--- src/rtl/reg32_byte_reader_if.sv ---
// reg32_byte_reader_if
// Bundles the word-side and byte-side handshakes of the 32-bit to 8-bit
// serializer.
//   word_in/word_valid/word_ready : 32-bit word handshake (upstream side)
//   abort                         : synchronous cancel of the word in flight
//   byte_out/byte_valid/byte_ready: 8-bit byte handshake (downstream side)
//   byte_lane                     : lane index (0..3) of byte_out
//   last                          : byte_out is the final byte of the word
//   done                          : one-cycle pulse after the final byte handshake
// master = the environment driving words and accepting bytes; slave = the serializer.
interface reg32_byte_reader_if;
  logic [31:0] word_in;
  logic        word_valid;
  logic        word_ready;
  logic        abort;
  logic [7:0]  byte_out;
  logic        byte_valid;
  logic        byte_ready;
  logic [1:0]  byte_lane;
  logic        last;
  logic        done;

  modport master (
    output word_in, word_valid, abort, byte_ready,
    input  word_ready, byte_out, byte_valid, byte_lane, last, done
  );

  modport slave (
    input  word_in, word_valid, abort, byte_ready,
    output word_ready, byte_out, byte_valid, byte_lane, last, done
  );
endinterface

--- src/rtl/reg32_byte_reader.sv ---
// reg32_byte_reader
// Captures a 32-bit word in one cycle and streams it out as four bytes over a
// valid/ready handshake. Lane 0 = bits [7:0], lane 3 = bits [31:24].
// Ports:
//   clk   : system clock, rising edge
//   rst_n : asynchronous active-low reset
//   bus   : reg32_byte_reader_if.slave (word/byte handshakes, abort, done)
// Parameter:
//   MSB_FIRST : 0 sends lanes 0,1,2,3; 1 sends lanes 3,2,1,0
//
// state | meaning
// ------+--------------------------------------------------------------
// IDLE  | waiting for a word; word_ready = 1, no byte presented
// SEND  | presenting byte number count of the held word; word_ready = 0
module reg32_byte_reader #(
  parameter bit MSB_FIRST = 1'b0
) (
  input logic                 clk,
  input logic                 rst_n,
  reg32_byte_reader_if.slave  bus
);

  typedef enum logic {
    IDLE = 1'b0,
    SEND = 1'b1
  } state_t;

  state_t      state;
  state_t      state_nxt;
  logic [31:0] hold;
  logic [31:0] hold_nxt;
  logic [1:0]  count;
  logic [1:0]  count_nxt;
  logic        done_q;
  logic        done_nxt;
  logic [1:0]  lane;
  logic [7:0]  lane_byte;

  always_ff @(posedge clk or negedge rst_n) begin
    if (!rst_n) begin
      state  <= IDLE;
      hold   <= 32'd0;
      count  <= 2'd0;
      done_q <= 1'b0;
    end else begin
      state  <= state_nxt;
      hold   <= hold_nxt;
      count  <= count_nxt;
      done_q <= done_nxt;
    end
  end

  // abort outranks both word acceptance and a simultaneous byte handshake;
  // an aborted byte is treated as undelivered and never produces done.
  always_comb begin
    state_nxt = state;
    hold_nxt  = hold;
    count_nxt = count;
    done_nxt  = 1'b0;
    case (state)
      IDLE: begin
        if (bus.word_valid && !bus.abort) begin
          hold_nxt  = bus.word_in;
          count_nxt = 2'd0;
          state_nxt = SEND;
        end
      end
      SEND: begin
        if (bus.abort) begin
          count_nxt = 2'd0;
          state_nxt = IDLE;
        end else if (bus.byte_ready) begin
          if (count == 2'd3) begin
            count_nxt = 2'd0;
            state_nxt = IDLE;
            done_nxt  = 1'b1;
          end else begin
            count_nxt = count + 2'd1;
          end
        end
      end
      default: begin
        state_nxt = IDLE;
        count_nxt = 2'd0;
      end
    endcase
  end

  // For MSB-first order, 3 - count equals the bitwise inverse of a 2-bit count.
  always_comb begin
    lane = 2'd0;
    if (state == SEND) begin
      lane = MSB_FIRST ? ~count : count;
    end
  end

  always_comb begin
    lane_byte = 8'd0;
    case (lane)
      2'd0:    lane_byte = hold[7:0];
      2'd1:    lane_byte = hold[15:8];
      2'd2:    lane_byte = hold[23:16];
      default: lane_byte = hold[31:24];
    endcase
  end

  // Outputs are decoded straight from registered state so an asynchronous
  // reset drives them to their idle values without waiting for a clock.
  assign bus.word_ready = (state == IDLE);
  assign bus.byte_valid = (state == SEND);
  assign bus.byte_lane  = lane;
  assign bus.byte_out   = (state == SEND) ? lane_byte : 8'd0;
  assign bus.last       = (state == SEND) && (count == 2'd3);
  assign bus.done       = done_q;

endmodule
--- src/flat_wrapper.sv ---
// flat-port wrapper written by rule: the top's interface ports become plain ports
module reg32_byte_reader_flat 
#(
  parameter bit MSB_FIRST = 1'b0
)
  (clk, rst_n, bus_word_in, bus_word_valid, bus_abort, bus_byte_ready, bus_word_ready, bus_byte_out, bus_byte_valid, bus_byte_lane, bus_last, bus_done);
  reg32_byte_reader_if bus_i ();
  input logic clk;
  input logic rst_n;
  input wire logic [$bits(bus_i.word_in)-1:0] bus_word_in;
  input wire logic [$bits(bus_i.word_valid)-1:0] bus_word_valid;
  input wire logic [$bits(bus_i.abort)-1:0] bus_abort;
  input wire logic [$bits(bus_i.byte_ready)-1:0] bus_byte_ready;
  output wire logic [$bits(bus_i.word_ready)-1:0] bus_word_ready;
  output wire logic [$bits(bus_i.byte_out)-1:0] bus_byte_out;
  output wire logic [$bits(bus_i.byte_valid)-1:0] bus_byte_valid;
  output wire logic [$bits(bus_i.byte_lane)-1:0] bus_byte_lane;
  output wire logic [$bits(bus_i.last)-1:0] bus_last;
  output wire logic [$bits(bus_i.done)-1:0] bus_done;
  assign bus_i.word_in = bus_word_in;
  assign bus_i.word_valid = bus_word_valid;
  assign bus_i.abort = bus_abort;
  assign bus_i.byte_ready = bus_byte_ready;
  assign bus_word_ready = bus_i.word_ready;
  assign bus_byte_out = bus_i.byte_out;
  assign bus_byte_valid = bus_i.byte_valid;
  assign bus_byte_lane = bus_i.byte_lane;
  assign bus_last = bus_i.last;
  assign bus_done = bus_i.done;
  reg32_byte_reader #(.MSB_FIRST(MSB_FIRST)) u_core (.clk(clk), .rst_n(rst_n), .bus(bus_i));
endmodule
--- config.mk ---
export PLATFORM = asap7
export DESIGN_NAME = reg32_byte_reader_flat
export DESIGN_NICKNAME = d
export VERILOG_FILES = /design/src/rtl/reg32_byte_reader_if.sv /design/src/rtl/reg32_byte_reader.sv /design/src/flat_wrapper.sv
export SDC_FILE = /design/constraint.sdc
export NUM_CORES = 1
export LEC_CHECK = 0
export BUFFER_PORTS_ARGS = -buffer_cell BUFx2_ASAP7_75t_R
export CAP_MARGIN = 15
export CORE_MARGIN = 2
export CORE_UTILIZATION = 55
export CORNER = TC
export CTS_BUF_LIST = BUFx8_ASAP7_75t_R
export CTS_CLUSTER_DIAMETER = 50
export DETAILED_ROUTE_END_ITERATION = 12
export MAX_ROUTING_LAYER = M5
export PLACE_DENSITY = 0.84
export SLEW_MARGIN = 25
export SYNTH_ARGS = -nofsm -noshare
export SYNTH_HDL_FRONTEND = slang
export SYNTH_SLANG_ARGS = --single-unit
export TNS_END_PERCENT = 10
--- constraint.sdc ---
# times in ps, capacitances in fF
create_clock -name clk -period 400 [get_ports clk]
set_input_delay 60 -clock clk [delete_from_list [all_inputs] [get_ports clk]]
set_output_delay 60 -clock clk [all_outputs]
set_load 5 [all_outputs]
--- asap7_excerpts/config.mk ---
# Some lines of asap7/config.mk
# The design's config.mk overrides what is set with ?=.
export DONT_USE_CELLS          = *x1p*_ASAP7* *xp*_ASAP7*
export DONT_USE_CELLS          += SDF* ICG*
export MIN_ROUTING_LAYER       ?= M2
export MIN_CLK_ROUTING_LAYER   ?= M4
export MAX_ROUTING_LAYER       ?= M7
--- asap7_excerpts/tech.lef ---
# Some lines of asap7/lef/asap7_tech_1x_201209.lef
LAYER M2
  TYPE ROUTING ;
  DIRECTION HORIZONTAL ;
  WIDTH 0.018 ;
  PITCH 0.045 0.036 ;
END M2
LAYER M3
  TYPE ROUTING ;
  DIRECTION VERTICAL ;
  PITCH 0.036 ;
  WIDTH 0.018 ;
END M3
LAYER M4
  TYPE ROUTING ;
  DIRECTION HORIZONTAL ;
  PITCH 0.048 ;
  WIDTH 0.024 ;
END M4
LAYER M5
  TYPE ROUTING ;
  DIRECTION VERTICAL ;
  PITCH 0.048 ;
  WIDTH 0.024 ;
END M5
LAYER M6
  TYPE ROUTING ;
  DIRECTION HORIZONTAL ;
  PITCH 0.064 ;
  WIDTH 0.032 ;
END M6
LAYER M7
  TYPE ROUTING ;
  DIRECTION VERTICAL ;
  PITCH 0.064 ;
  WIDTH 0.032 ;
  TYPE ROUTING ;
  DIRECTION VERTICAL ;
END M7
# Some lines of asap7/lef/asap7sc7p5t_28_R_1x_220121a.lef
SITE asap7sc7p5t
  CLASS CORE ;
  SIZE 0.054 BY 0.270 ;
END asap7sc7p5t
--- asap7_excerpts/setRC.tcl ---
# Some lines of asap7/setRC.tcl
# Resistance in kohm and capacitance in fF, per um of wire. Final timing uses extracted values instead.
set_layer_rc -layer M2 -resistance 4.62311E-02 -capacitance 1.84542E-01
set_layer_rc -layer M3 -resistance 3.63251E-02 -capacitance 1.53955E-01
set_layer_rc -layer M4 -resistance 2.03083E-02 -capacitance 1.89434E-01
set_layer_rc -layer M5 -resistance 1.93005E-02 -capacitance 1.71593E-01
set_layer_rc -layer M6 -resistance 1.18619E-02 -capacitance 1.76146E-01
set_layer_rc -layer M7 -resistance 1.25311E-02 -capacitance 1.47030E-01
set_wire_rc -signal -resistance 3.23151E-02 -capacitance 1.73323E-01
set_wire_rc -clock -resistance 5.13971E-02 -capacitance 1.44549E-01
--- asap7_excerpts/cells.lib ---
/* An excerpt, not the whole library; the values are those that the flow read. It holds, for a
   selection of cell families, the type with the most total area after synthesis of run 1. Some
   cells of the worst setup path after layout of run 1 are included. Delay tables are given for some
   arcs of that path, cut to the rows and columns near its slews and loads. Where several tables fit
   an arc's edges, the slowest sets its delay; tables that set no delay on this path are left out.
   All files have the units and conditions of the first. Other cells, attributes and tables are
   omitted. */
/* asap7/lib/NLDM/asap7sc7p5t_AO_RVT_TT_nldm_211120.lib.gz */
library (asap7sc7p5t_AO_RVT_TT_nldm_211120) {
  delay_model : table_lookup;
  capacitive_load_unit (1,ff);
  leakage_power_unit : "1pW";
  time_unit : "1ps";
  voltage_unit : "1V";
  input_threshold_pct_fall : 50;
  input_threshold_pct_rise : 50;
  nom_temperature : 25;
  nom_voltage : 0.7;
  output_threshold_pct_fall : 50;
  output_threshold_pct_rise : 50;
  slew_lower_threshold_pct_fall : 10;
  slew_lower_threshold_pct_rise : 10;
  slew_upper_threshold_pct_fall : 90;
  slew_upper_threshold_pct_rise : 90;
  operating_conditions (PVT_0P7V_25C) {
    process : 1;
    temperature : 25;
    voltage : 0.7;
  }
  lu_table_template (delay_template_7x7_x1) {
    variable_1 : input_net_transition;
    variable_2 : total_output_net_capacitance;
  }
  cell (AO21x2_ASAP7_75t_R) {
    area : 0.10206;
    leakage_power () {
      value : 173.034;
    }
    pin (Y) {
      direction : output;
      function : "(A1 * A2) + (B)";
    }
    pin (A1) {
      direction : input;
      capacitance : 0.556339;
      rise_capacitance : 0.556339;
      fall_capacitance : 0.548766;
    }
    pin (A2) {
      direction : input;
      capacitance : 0.5718;
      rise_capacitance : 0.5718;
      fall_capacitance : 0.571398;
    }
    pin (B) {
      direction : input;
      capacitance : 0.572446;
      rise_capacitance : 0.565206;
      fall_capacitance : 0.572446;
    }
  }
  cell (AO221x1_ASAP7_75t_R) {
    area : 0.1458;
    pin (Y) {
      direction : output;
      function : "(A1 * A2) + (B1 * B2) + (C)";
      timing () {
        related_pin : "A2";
        timing_sense : positive_unate;
        timing_type : combinational;
        when : "(A1 * B1 * !B2 * !C)";
        cell_fall (delay_template_7x7_x1) {
          index_1 ("20, 40, 80, 160");
          index_2 ("0.72, 1.44");
          values ( \
            "32.96, 36.5586", \
            "36.8443, 40.4554", \
            "42.5604, 46.3394", \
            "50.7205, 54.7259" \
          );
        }
      }
      timing () {
        related_pin : "C";
        timing_sense : positive_unate;
        timing_type : combinational;
        when : "(A1 * !A2 * B1 * !B2)";
        cell_fall (delay_template_7x7_x1) {
          index_1 ("10, 20");
          index_2 ("0.72, 1.44");
          values ( \
            "30.5744, 34.1732", \
            "33.0316, 36.6469" \
          );
        }
      }
    }
    pin (A1) {
      direction : input;
      capacitance : 0.47191;
      rise_capacitance : 0.464921;
      fall_capacitance : 0.47191;
    }
    pin (A2) {
      direction : input;
      capacitance : 0.437606;
      rise_capacitance : 0.435392;
      fall_capacitance : 0.437606;
    }
    pin (B1) {
      direction : input;
      capacitance : 0.517836;
      rise_capacitance : 0.517645;
      fall_capacitance : 0.517836;
    }
    pin (B2) {
      direction : input;
      capacitance : 0.484954;
      rise_capacitance : 0.484954;
      fall_capacitance : 0.479405;
    }
    pin (C) {
      direction : input;
      capacitance : 0.481658;
      rise_capacitance : 0.475252;
      fall_capacitance : 0.481658;
    }
  }
}
/* asap7/lib/NLDM/asap7sc7p5t_INVBUF_RVT_TT_nldm_220122.lib.gz */
library (asap7sc7p5t_INVBUF_RVT_TT_nldm_211120) {
  lu_table_template (delay_template_7x7_x1) {
    variable_1 : input_net_transition;
    variable_2 : total_output_net_capacitance;
  }
  cell (BUFx2_ASAP7_75t_R) {
    area : 0.0729;
    pin (Y) {
      direction : output;
      function : "A";
      timing () {
        related_pin : "A";
        timing_sense : positive_unate;
        timing_type : combinational;
        cell_rise (delay_template_7x7_x1) {
          index_1 ("5, 10");
          index_2 ("2.88, 5.76, 11.52");
          values ( \
            "20.4947, 26.5415, 38.1179", \
            "22.2233, 28.3809, 39.8884" \
          );
        }
      }
    }
    pin (A) {
      direction : input;
      capacitance : 0.534279;
      rise_capacitance : 0.534279;
      fall_capacitance : 0.53423;
    }
  }
  cell (INVx2_ASAP7_75t_R) {
    area : 0.05832;
    pin (Y) {
      direction : output;
      function : "!A";
      timing () {
        related_pin : "A";
        timing_sense : negative_unate;
        timing_type : combinational;
        cell_rise (delay_template_7x7_x1) {
          index_1 ("10, 20");
          index_2 ("1.44, 2.88");
          values ( \
            "8.27935, 11.1874", \
            "11.0707, 14.8192" \
          );
        }
      }
    }
    pin (A) {
      direction : input;
      capacitance : 1.19281;
      rise_capacitance : 1.19281;
      fall_capacitance : 1.19161;
    }
  }
}
/* asap7/lib/NLDM/asap7sc7p5t_SEQ_RVT_TT_nldm_220123.lib */
library (asap7sc7p5t_SEQ_RVT_TT_nldm_220123) {
  lu_table_template (delay_template_7x7) {
    variable_1 : input_net_transition;
    variable_2 : total_output_net_capacitance;
  }
  cell (DFFASRHQNx1_ASAP7_75t_R) {
    area : 0.37908;
    leakage_power () {
      value : 288.555;
    }
    pin (QN) {
      direction : output;
      function : "IQN";
      timing () {
        related_pin : "CLK";
        timing_sense : non_unate;
        timing_type : rising_edge;
        cell_rise (delay_template_7x7) {
          index_1 ("10, 20");
          index_2 ("5.76, 11.52, 23.04");
          values ( \
            "80.8384, 105.117, 151.12", \
            "84.197, 108.496, 154.343" \
          );
        }
      }
    }
    pin (CLK) {
      direction : input;
      capacitance : 0.462899;
      rise_capacitance : 0.462899;
      fall_capacitance : 0.461096;
    }
    pin (D) {
      direction : input;
      capacitance : 0.561679;
      rise_capacitance : 0.561679;
      fall_capacitance : 0.558755;
    }
    pin (RESETN) {
      direction : input;
      capacitance : 0.73979;
      rise_capacitance : 0.73979;
      fall_capacitance : 0.737324;
    }
    pin (SETN) {
      direction : input;
      capacitance : 1.07945;
      rise_capacitance : 1.07724;
      fall_capacitance : 1.07945;
    }
    ff (IQN,IQNN) {
      clear : "!SETN";
      clocked_on : "CLK";
      next_state : "!D";
      preset : "!RESETN";
    }
  }
}
/* asap7/lib/NLDM/asap7sc7p5t_SIMPLE_RVT_TT_nldm_211120.lib.gz */
library (asap7sc7p5t_SIMPLE_RVT_TT_nldm_211120) {
  lu_table_template (delay_template_7x7_x1) {
    variable_1 : input_net_transition;
    variable_2 : total_output_net_capacitance;
  }
  cell (NOR2x1_ASAP7_75t_R) {
    area : 0.08748;
    leakage_power () {
      value : 82.0628;
    }
    pin (Y) {
      direction : output;
      function : "(!A * !B)";
    }
    pin (A) {
      direction : input;
      capacitance : 1.00136;
      rise_capacitance : 0.963743;
      fall_capacitance : 1.00136;
    }
    pin (B) {
      direction : input;
      capacitance : 1.01718;
      rise_capacitance : 1.01718;
      fall_capacitance : 1.01471;
    }
  }
  cell (NOR2x2_ASAP7_75t_R) {
    area : 0.1458;
    pin (Y) {
      direction : output;
      function : "(!A * !B)";
      timing () {
        related_pin : "B";
        timing_sense : negative_unate;
        timing_type : combinational;
        cell_fall (delay_template_7x7_x1) {
          index_1 ("80, 160");
          index_2 ("2.88, 5.76, 11.52");
          values ( \
            "26.1443, 35.2838, 48.8873", \
            "35.0518, 47.4939, 66.1956" \
          );
        }
      }
    }
    pin (A) {
      direction : input;
      capacitance : 1.93079;
      rise_capacitance : 1.86264;
      fall_capacitance : 1.93079;
    }
    pin (B) {
      direction : input;
      capacitance : 2.05083;
      rise_capacitance : 2.05083;
      fall_capacitance : 2.04352;
    }
  }
}
# Cells and area after synthesis of run 1, for the excerpt's cell types
[synth_cell_usage] cell_type="DFFASRHQNx1" n=36 total_area_um2=13.647
[synth_cell_usage] cell_type="NOR2x1" n=34 total_area_um2=2.974
[synth_cell_usage] cell_type="AO21x2" n=27 total_area_um2=2.756
[synth_cell_usage] cell_type="AO221x1" n=8 total_area_um2=1.166
[synth_cell_usage] cell_type="INVx2" n=6 total_area_um2=0.350
[synth_cell_usage] cell_type="NOR2x2" n=1 total_area_um2=0.146
[synth_cell_usage] cell_type="BUFx2" n=1 total_area_um2=0.073
[synth_cell_usage] cell_type="types not in the excerpt (17)" n=46 total_area_um2=5.482
[synth_cell_usage] cell_type="total" n=159 total_area_um2=26.594

# Cell delays on the worst setup path of the routed design of run 1
# With extracted wires. A load is pins plus wire; the timer also models wire resistance, so a delay can differ from the table's value at that load.
[layout_launch] kind="register to output" launch_clk_at_ps=46.1
[layout_arcs] cell_type="DFFASRHQNx1" arc="CLK to QN" edges="rise to rise" input_wire_delay_ps=0.0 in_slew_ps=13.8 fanout=7 output_load_fF=8.50 arc_delay_ps=93.3 t_out_ps=139.4
[layout_arcs] cell_type="NOR2x2" arc="B to Y" edges="rise to fall" input_wire_delay_ps=0.6 in_slew_ps=89.4 fanout=10 output_load_fF=6.88 arc_delay_ps=39.0 t_out_ps=179.0
[layout_arcs] cell_type="AO221x1" arc="A2 to Y" edges="fall to fall" input_wire_delay_ps=0.8 in_slew_ps=45.6 fanout=1 output_load_fF=0.68 arc_delay_ps=37.4 t_out_ps=217.2
[layout_arcs] cell_type="AO221x1" arc="C to Y" edges="fall to fall" input_wire_delay_ps=0.1 in_slew_ps=13.8 fanout=1 output_load_fF=1.27 arc_delay_ps=34.2 t_out_ps=251.5
[layout_arcs] cell_type="INVx2" arc="A to Y" edges="fall to rise" input_wire_delay_ps=0.1 in_slew_ps=16.1 fanout=1 output_load_fF=0.55 arc_delay_ps=7.9 t_out_ps=259.4
[layout_arcs] cell_type="BUFx2" arc="A to Y" edges="rise to rise" input_wire_delay_ps=0.0 in_slew_ps=7.3 fanout=1 output_load_fF=5.19 arc_delay_ps=25.9 t_out_ps=285.4
[layout_path_end] arrival_ps=285.9 t_required_ps=340.0 path_slack_ps=54.1

==> results of run 1 <==
==> metrics by stage <==
stage                     setup WS, ps  instances
after floorplan                    114        194
after global placement             108        285
after detailed placement           104        285
after CTS                         52.7        293
after global routing              45.5        293
final                             54.1        293
==> cells in the final DEF, fill, tap and decap left out, types with 2 or more instances in the layout <==
cell type	n
AO222x2	4
AO21x1	8
TIEHIx1	36
INVx1	8
DFFASRHQNx1	36
BUFx2	50
AO21x2	27
INVx2	6
NAND2x1	2
AO221x1	8
OA21x2	2
AOI211x1	4
AND3x1	2
BUFx8	6
NOR2x1	34
AND2x4	3
==> sequential cells by signal, indices dropped and copies added, names as in the netlist <==
name	cells
u_core.bus.byte_valid	1
u_core.count	2
u_core.bus.done	1
u_core.hold	32
==> worst max path at each step <==
| stage | slack, ps | depth (start not counted) | endpoint | start |
|---|---|---|---|---|
| after floorplan | 114 | 4 | bus_byte_out[4] | u_core.bus.byte_valid |
| after global placement | 108 | 5 | bus_byte_out[4] | u_core.count[0] |
| after detailed placement | 104 | 5 | bus_byte_out[7] | u_core.count[0] |
| after CTS | 53 | 5 | bus_byte_out[7] | u_core.count[0] |
| after global routing | 45 | 5 | bus_byte_out[5] | u_core.count[0] |
| final | 54 | 5 | bus_byte_out[7] | u_core.count[0] |
==> cell type report <==
cell class | count | area (um2) | area share [%]
Clock buffer | 6 | 1.05 | 3.20
Clock inverter | 2 | 0.0875 | 0.266
Inverter | 13 | 0.685 | 2.09
Multi-Input combinational cell | 99 | 10.5 | 32.1
Sequential cell | 36 | 13.6 | 41.6
Tap cell | 50 | 1.46 | 4.44
Tie cell | 36 | 1.57 | 4.80
Timing Repair Buffer | 51 | 3.79 | 11.5
==> cells by family (layout without fill, tap and decap cells) <==
kind of cell	Yosys count	count (layout)	share of synthesized area (%)
flip-flops	36	36	51.3
AO/OA/AOI/OAI	54	54	23.8
other	1	36	0.164
AND/OR/NAND/NOR	45	45	15.8
buffers and inverters	23	72	8.88
==> synth_stat cells (all sizes together) <==
| master | instances |
|---|---|
| AO221 | 8 |
| AND3 | 3 |
| DFFASRHQN | 36 |
| AO21 | 35 |
| OR4 | 1 |
| NAND2 | 2 |
| INV | 13 |
| NOR2 | 35 |
| TIEHI | 1 |
| AO32 | 1 |
| AOI211 | 4 |
| AND2 | 3 |
| AO222 | 4 |
| BUF | 10 |
| OR3 | 1 |
| OA21 | 2 |
==> worst max-delay path, cell delays in order, from the launching register on <==
cell and delay [ps]:
DFFASRHQNx1 93, NOR2x2 39, AO221x1 37, AO221x1 34, INVx2 8, BUFx2 26
==> per-layer routing <==
layer / vias up / share of wire [%]
M6: 0 / 0
M5: 0 / 8.2
M7: - / 0
M4: 37 / 11
M3: 120 / 46
M1: 676 / -
M2: 950 / 34
==> where the power goes <==
part / total [mW] / switching, mW / internal (mW)
Clock: 0.0868 / 0.0351 / 0.0517
Combinational: 0.0799 / 0.0379 / 0.0420
Sequential: 0.132 / 0.0182 / 0.114
Total: 0.298 / 0.0912 / 0.207
==> impl_results.md, run 1 <==
- Worst-path clk slew: 14 ps
- Status: finished clean
- Top post-synthesis cells by area: DFFASRHQNx1 (51%), NOR2x1 (11%), AO21x2 (10%)
- R2r endpoint: u_core.hold[27]
- Grt ovf: 0
- Worst hold-check path type: primary input to register
- Pin count of the biggest net entering global routing: 65
- ANT cells: 0
- Worst hold slack: 33.6 ps
- Top-area cell type share of the netlist area: 51.3%
- Routability cong.: 0.568
- GRT Util Overall: 7.21%
- Peak clock frequency supported by timing: 2.89 GHz
- Maxcap violations: 0
- Crit path DAT: 286 ps
- Hold-fix buffers, CTS: 0
- CP required: 340 ps
- Critical path class: register to output pin
- Core area: 46.3 um2
- Die height: 11.0 um
- Top cell type by total area after synthesis: DFFASRHQNx1
- Vias in the first global route: 1740
- Clock Latency Late Sink: 46 ps
- TritonCTS clock tree: done
- Starting Density: 57.4%
- IO Pins: 51
- Cells after synthesis: 159
- Layout overhead on the synthesized area: 23.5%
- First-pass iteration count of the detailed router: 4
- Post-route cell area: 32.8 um2
- Post-DP Area: 31.7 um2
- Hold Path End: u_core.hold[3]
- Port bufs: 50
- PD cells: 9090 nW/um2
- Share of cells above drive strength 1: 42.0%
- Die ar.: 120 um2
- Peak VDD IR: 0.00235 V
- 1st-iter DRT viols: 91
- Synth cell types: 24
- # rows: 25
- Startpoint types: register
- Filler instances: 251
- Hold depth: 2
- Setup bufs post-CTS: 0
- #FFs+latches synth: 36
- R2R Setup Slk: 104 ps
- Fin. Hold Viols: 0
- HP Start: bus_word_in[3]
- Vias/cell: 6.09
- RSZ-0062 raised after global routing: false
- Hpwl dp: 406 um
- Grt peak-use layer: M2
- H-tree depth: 2
- GR Layer Usage M4: 3.00%
- Setup violators final: 0
- Netlist Area Pre-Place: 26.6 um2
- FF-to-FF Start: u_core.bus.byte_valid
- M3 Use GR: 9.82%
- Clock Sinks: 36
- Yosys warnings: 1
- Antenna Violating Nets Remaining: 0
- Fin util: 70.9%
- Global-route wire length before repair: 865 um
- M2 wire length: 184 um
- WL M3: 247 um
- Nets: 279
- Crit Path Max Fanout: 10
- Post-Syn Area per Cell: 0.167 um2
- Final max-slew violation count: 0
- Setup TNS: 0 ps
- Routed vias: 1783
- Final period util: 86.5%
- Worst rel slew slack: 47.6%
- Final min period: 346 ps
- Total chip power: 0.298 mW
- Register area share after synthesis: 51.3%
- Leak: 20.9 nW
- Endpoint type of the worst setup path: output pin
- M2 Use GR: 11.4%
- Clk root buf: BUFx8
- Die width: 11.0 um
- Num CTS Buffers: 5
- Routed length per instance: 1.83 um
- M4 wire length: 59 um
- Clk buf depth: 2
- Drc violations: 0
- Tightest Pin Transition: 168 ps
- PostCTS Resize Cnt: 0
- Final WL: 536 um
- R2R depth: 4
- Clock skew: 1.02 ps
Note: power is estimated with default switching activity, not from simulation.
==> inputs of run 2 (changes only) <==
--- a/config.mk
+++ b/config.mk
@@ -6,7 +6,7 @@
 export NUM_CORES = 1
 export LEC_CHECK = 0
 export BUFFER_PORTS_ARGS = -buffer_cell BUFx2_ASAP7_75t_R
-export CAP_MARGIN = 15
+export CAP_MARGIN = 20
 export CORE_MARGIN = 2
 export CORE_UTILIZATION = 55
 export CORNER = TC
@@ -14,7 +14,7 @@
 export CTS_CLUSTER_DIAMETER = 50
 export DETAILED_ROUTE_END_ITERATION = 12
 export MAX_ROUTING_LAYER = M5
-export PLACE_DENSITY = 0.84
+export PLACE_DENSITY = 0.94
 export SLEW_MARGIN = 25
 export SYNTH_ARGS = -nofsm -noshare
 export SYNTH_HDL_FRONTEND = slang
==> impl_results.md, run 2 (synthesis results as in run 1) <==
- Crit Path Max Fanout: 10 (unchanged)
- Setup bufs post-CTS: 0 (unchanged)
- # rows: 25 (unchanged)
- Drc violations: 0 (unchanged)
- Clock skew: 1.39 ps (+0.370 ps)
- Hold-fix buffers, CTS: 0 (unchanged)
- Clk buf depth: 2 (unchanged)
- Status: finished clean
- Pin count of the biggest net entering global routing: 65 (unchanged)
- Worst-path clk slew: 14 ps (about the same)
- PostCTS Resize Cnt: 0 (unchanged)
- Die width: 11.0 um (unchanged)
- H-tree depth: 2 (unchanged)
- Clock Sinks: 36 (unchanged)
- Tightest Pin Transition: 158 ps (-9.68 ps)
- GRT Util Overall: 7.03% (-0.18 points)
- CP required: 340 ps (about the same)
- Final max-slew violation count: 0 (unchanged)
- Antenna Violating Nets Remaining: 0 (unchanged)
- Worst hold-check path type: primary input to register
- Critical path class: register to output pin
- Share of cells above drive strength 1: 43.0% (+1.1 points)
- Vias/cell: 5.98 (-1.8%)
- 1st-iter DRT viols: 86 (-5.5%)
- PD cells: 9320 nW/um2 (+2.5%)
- Nets: 280 (+0.36%)
- Peak VDD IR: 0.00218 V (-7.0%)
- M3 Use GR: 9.19% (-0.63 points)
- Layout overhead on the synthesized area: 24.4%
- Fin. Hold Viols: 0 (unchanged)
- Clock Latency Late Sink: 46 ps (about the same)
- Setup violators final: 0 (unchanged)
- GR Layer Usage M4: 2.05% (-0.96 points)
- Hpwl dp: 400 um (-1.5%)
- Final WL: 521 um (-2.8%)
- ANT cells: 0 (unchanged)
- Num CTS Buffers: 5 (unchanged)
- Routability cong.: 0.554 (-2.5%)
- Crit path DAT: 288 ps (+2 ps)
- Most common cell after layout, fill and taps aside: BUFx2
- Grt ovf: 0 (unchanged)
- Die height: 11.0 um (unchanged)
- Startpoint types: register
- Peak clock frequency supported by timing: 2.87 GHz (-0.60%)
- Final period util: 87.0% (+0.52 points)
- Final min period: 348 ps (+2.08 ps)
- Global-route wire length before repair: 830 um (-4.0%)
- Routed vias: 1757 (-1.5%)
- Routed length per instance: 1.77 um (-3.1%)
- Starting Density: 57.4% (unchanged)
- IO Pins: 51 (unchanged)
- Max reg flops: 32 (unchanged)
- Setup TNS: 0 ps (unchanged)
- M2 Use GR: 11.6% (+0.20 points)
- TritonCTS clock tree: done
- Grt peak-use layer: M2
- Vias in the first global route: 1600 (-8.0%)
- Maxcap violations: 0 (unchanged)
- Worst rel slew slack: 50.6% (+3.0 points)
- Highest-count cells in the layout ignoring fill and taps: BUFx2 (50), DFFASRHQNx1 (36), TIEHIx1 (36), NOR2x1 (34), AO21x2 (27)
- First-pass iteration count of the detailed router: 2 (-2)
- Port bufs: 50 (unchanged)
- Top reg by flops: u_core.hold
- Die ar.: 120 um2 (unchanged)
- Clk root buf: BUFx8
- Top Registers: u_core.hold (32), u_core.count (2)
- Leak: 21.3 nW (+1.8%)
- Fin util: 71.5% (+0.54 points)
- RSZ-0062 raised after global routing: false
- Endpoint type of the worst setup path: output pin
- Core area: 46.3 um2 (unchanged)
==> run 2: cell types whose count changed in the layout (fill, tap and decap cells not counted), sizes merged <==
| cell | delta |
|---|---|
| INV | -1 |
| BUF | +2 |
==> run 2: where the power goes <==
group / switching [mW] / leakage (nW) / internal (mW) / total (mW)
Clock: 0.0362 / 1.75 / 0.0601 / 0.0962
Sequential: 0.0173 / 6.09 / 0.114 / 0.131
Combinational: 0.0389 / 13.4 / 0.0422 / 0.0811
Total: 0.0924 / 21.3 / 0.216 / 0.308
==> run 2: critical path, cell delays in order (launching register included) <==
cell and delay, ps:
DFFASRHQNx1 94, NOR2x2 40, AO221x1 37, AO221x1 34, INVx2 8, BUFx2 26
==> run 2: per-stage QoR <==
step	cells	area [um2]	hold slack [ps]	power, mW	setup slack, ps
finish	294	33.1	34.0	0.308	52.0
floorplan	194	28.1	38.8	0.199	114
global placement	286	31.8	75.6	0.212	109
CTS	294	33.1	33.3	0.309	51.1
global route	294	33.1	33.0	0.318	42.5
detailed placement	286	31.8	76.1	0.214	103
==> run 2: final timing paths <==
path	slack, ps	start	cells after the start	endpoint
min reg2reg	77	u_core.hold[17]	2	u_core.hold[17]
max reg2reg	127	u_core.bus.byte_valid	5	u_core.hold[31]
max	52	u_core.count[0]	5	bus_byte_out[6]
min	34	bus_word_in[3]	2	u_core.hold[3]
max in group asynchronous	328	rst_n	1	u_core.count[0]
min in group asynchronous	37	rst_n	1	u_core.hold[21]
==> run 2: area by class of cell <==
| cell class | count | area (um2) |
|---|---|---|
| Fill cell | 224 | 13.2 |
| Tap cell | 50 | 1.46 |
| Timing Repair Buffer | 52 | 3.88 |
| Tie cell | 36 | 1.57 |
| Clock inverter | 1 | 0.0729 |
| Sequential cell | 36 | 13.6 |
| Multi-Input combinational cell | 99 | 10.5 |
| Inverter | 13 | 0.685 |
| Clock buffer | 7 | 1.22 |
==> run 2: metal layers <==
layer | part of all wire [%] | wire length [um] | vias to the layer above
M1 | - | - | 678
M2 | 34 | 177 | 916
M3 | 45 | 232 | 128
M4 | 11 | 55 | 35
M5 | 11 | 56 | 0
M6 | 0 | 0 | 0
M7 | 0 | 0 | -
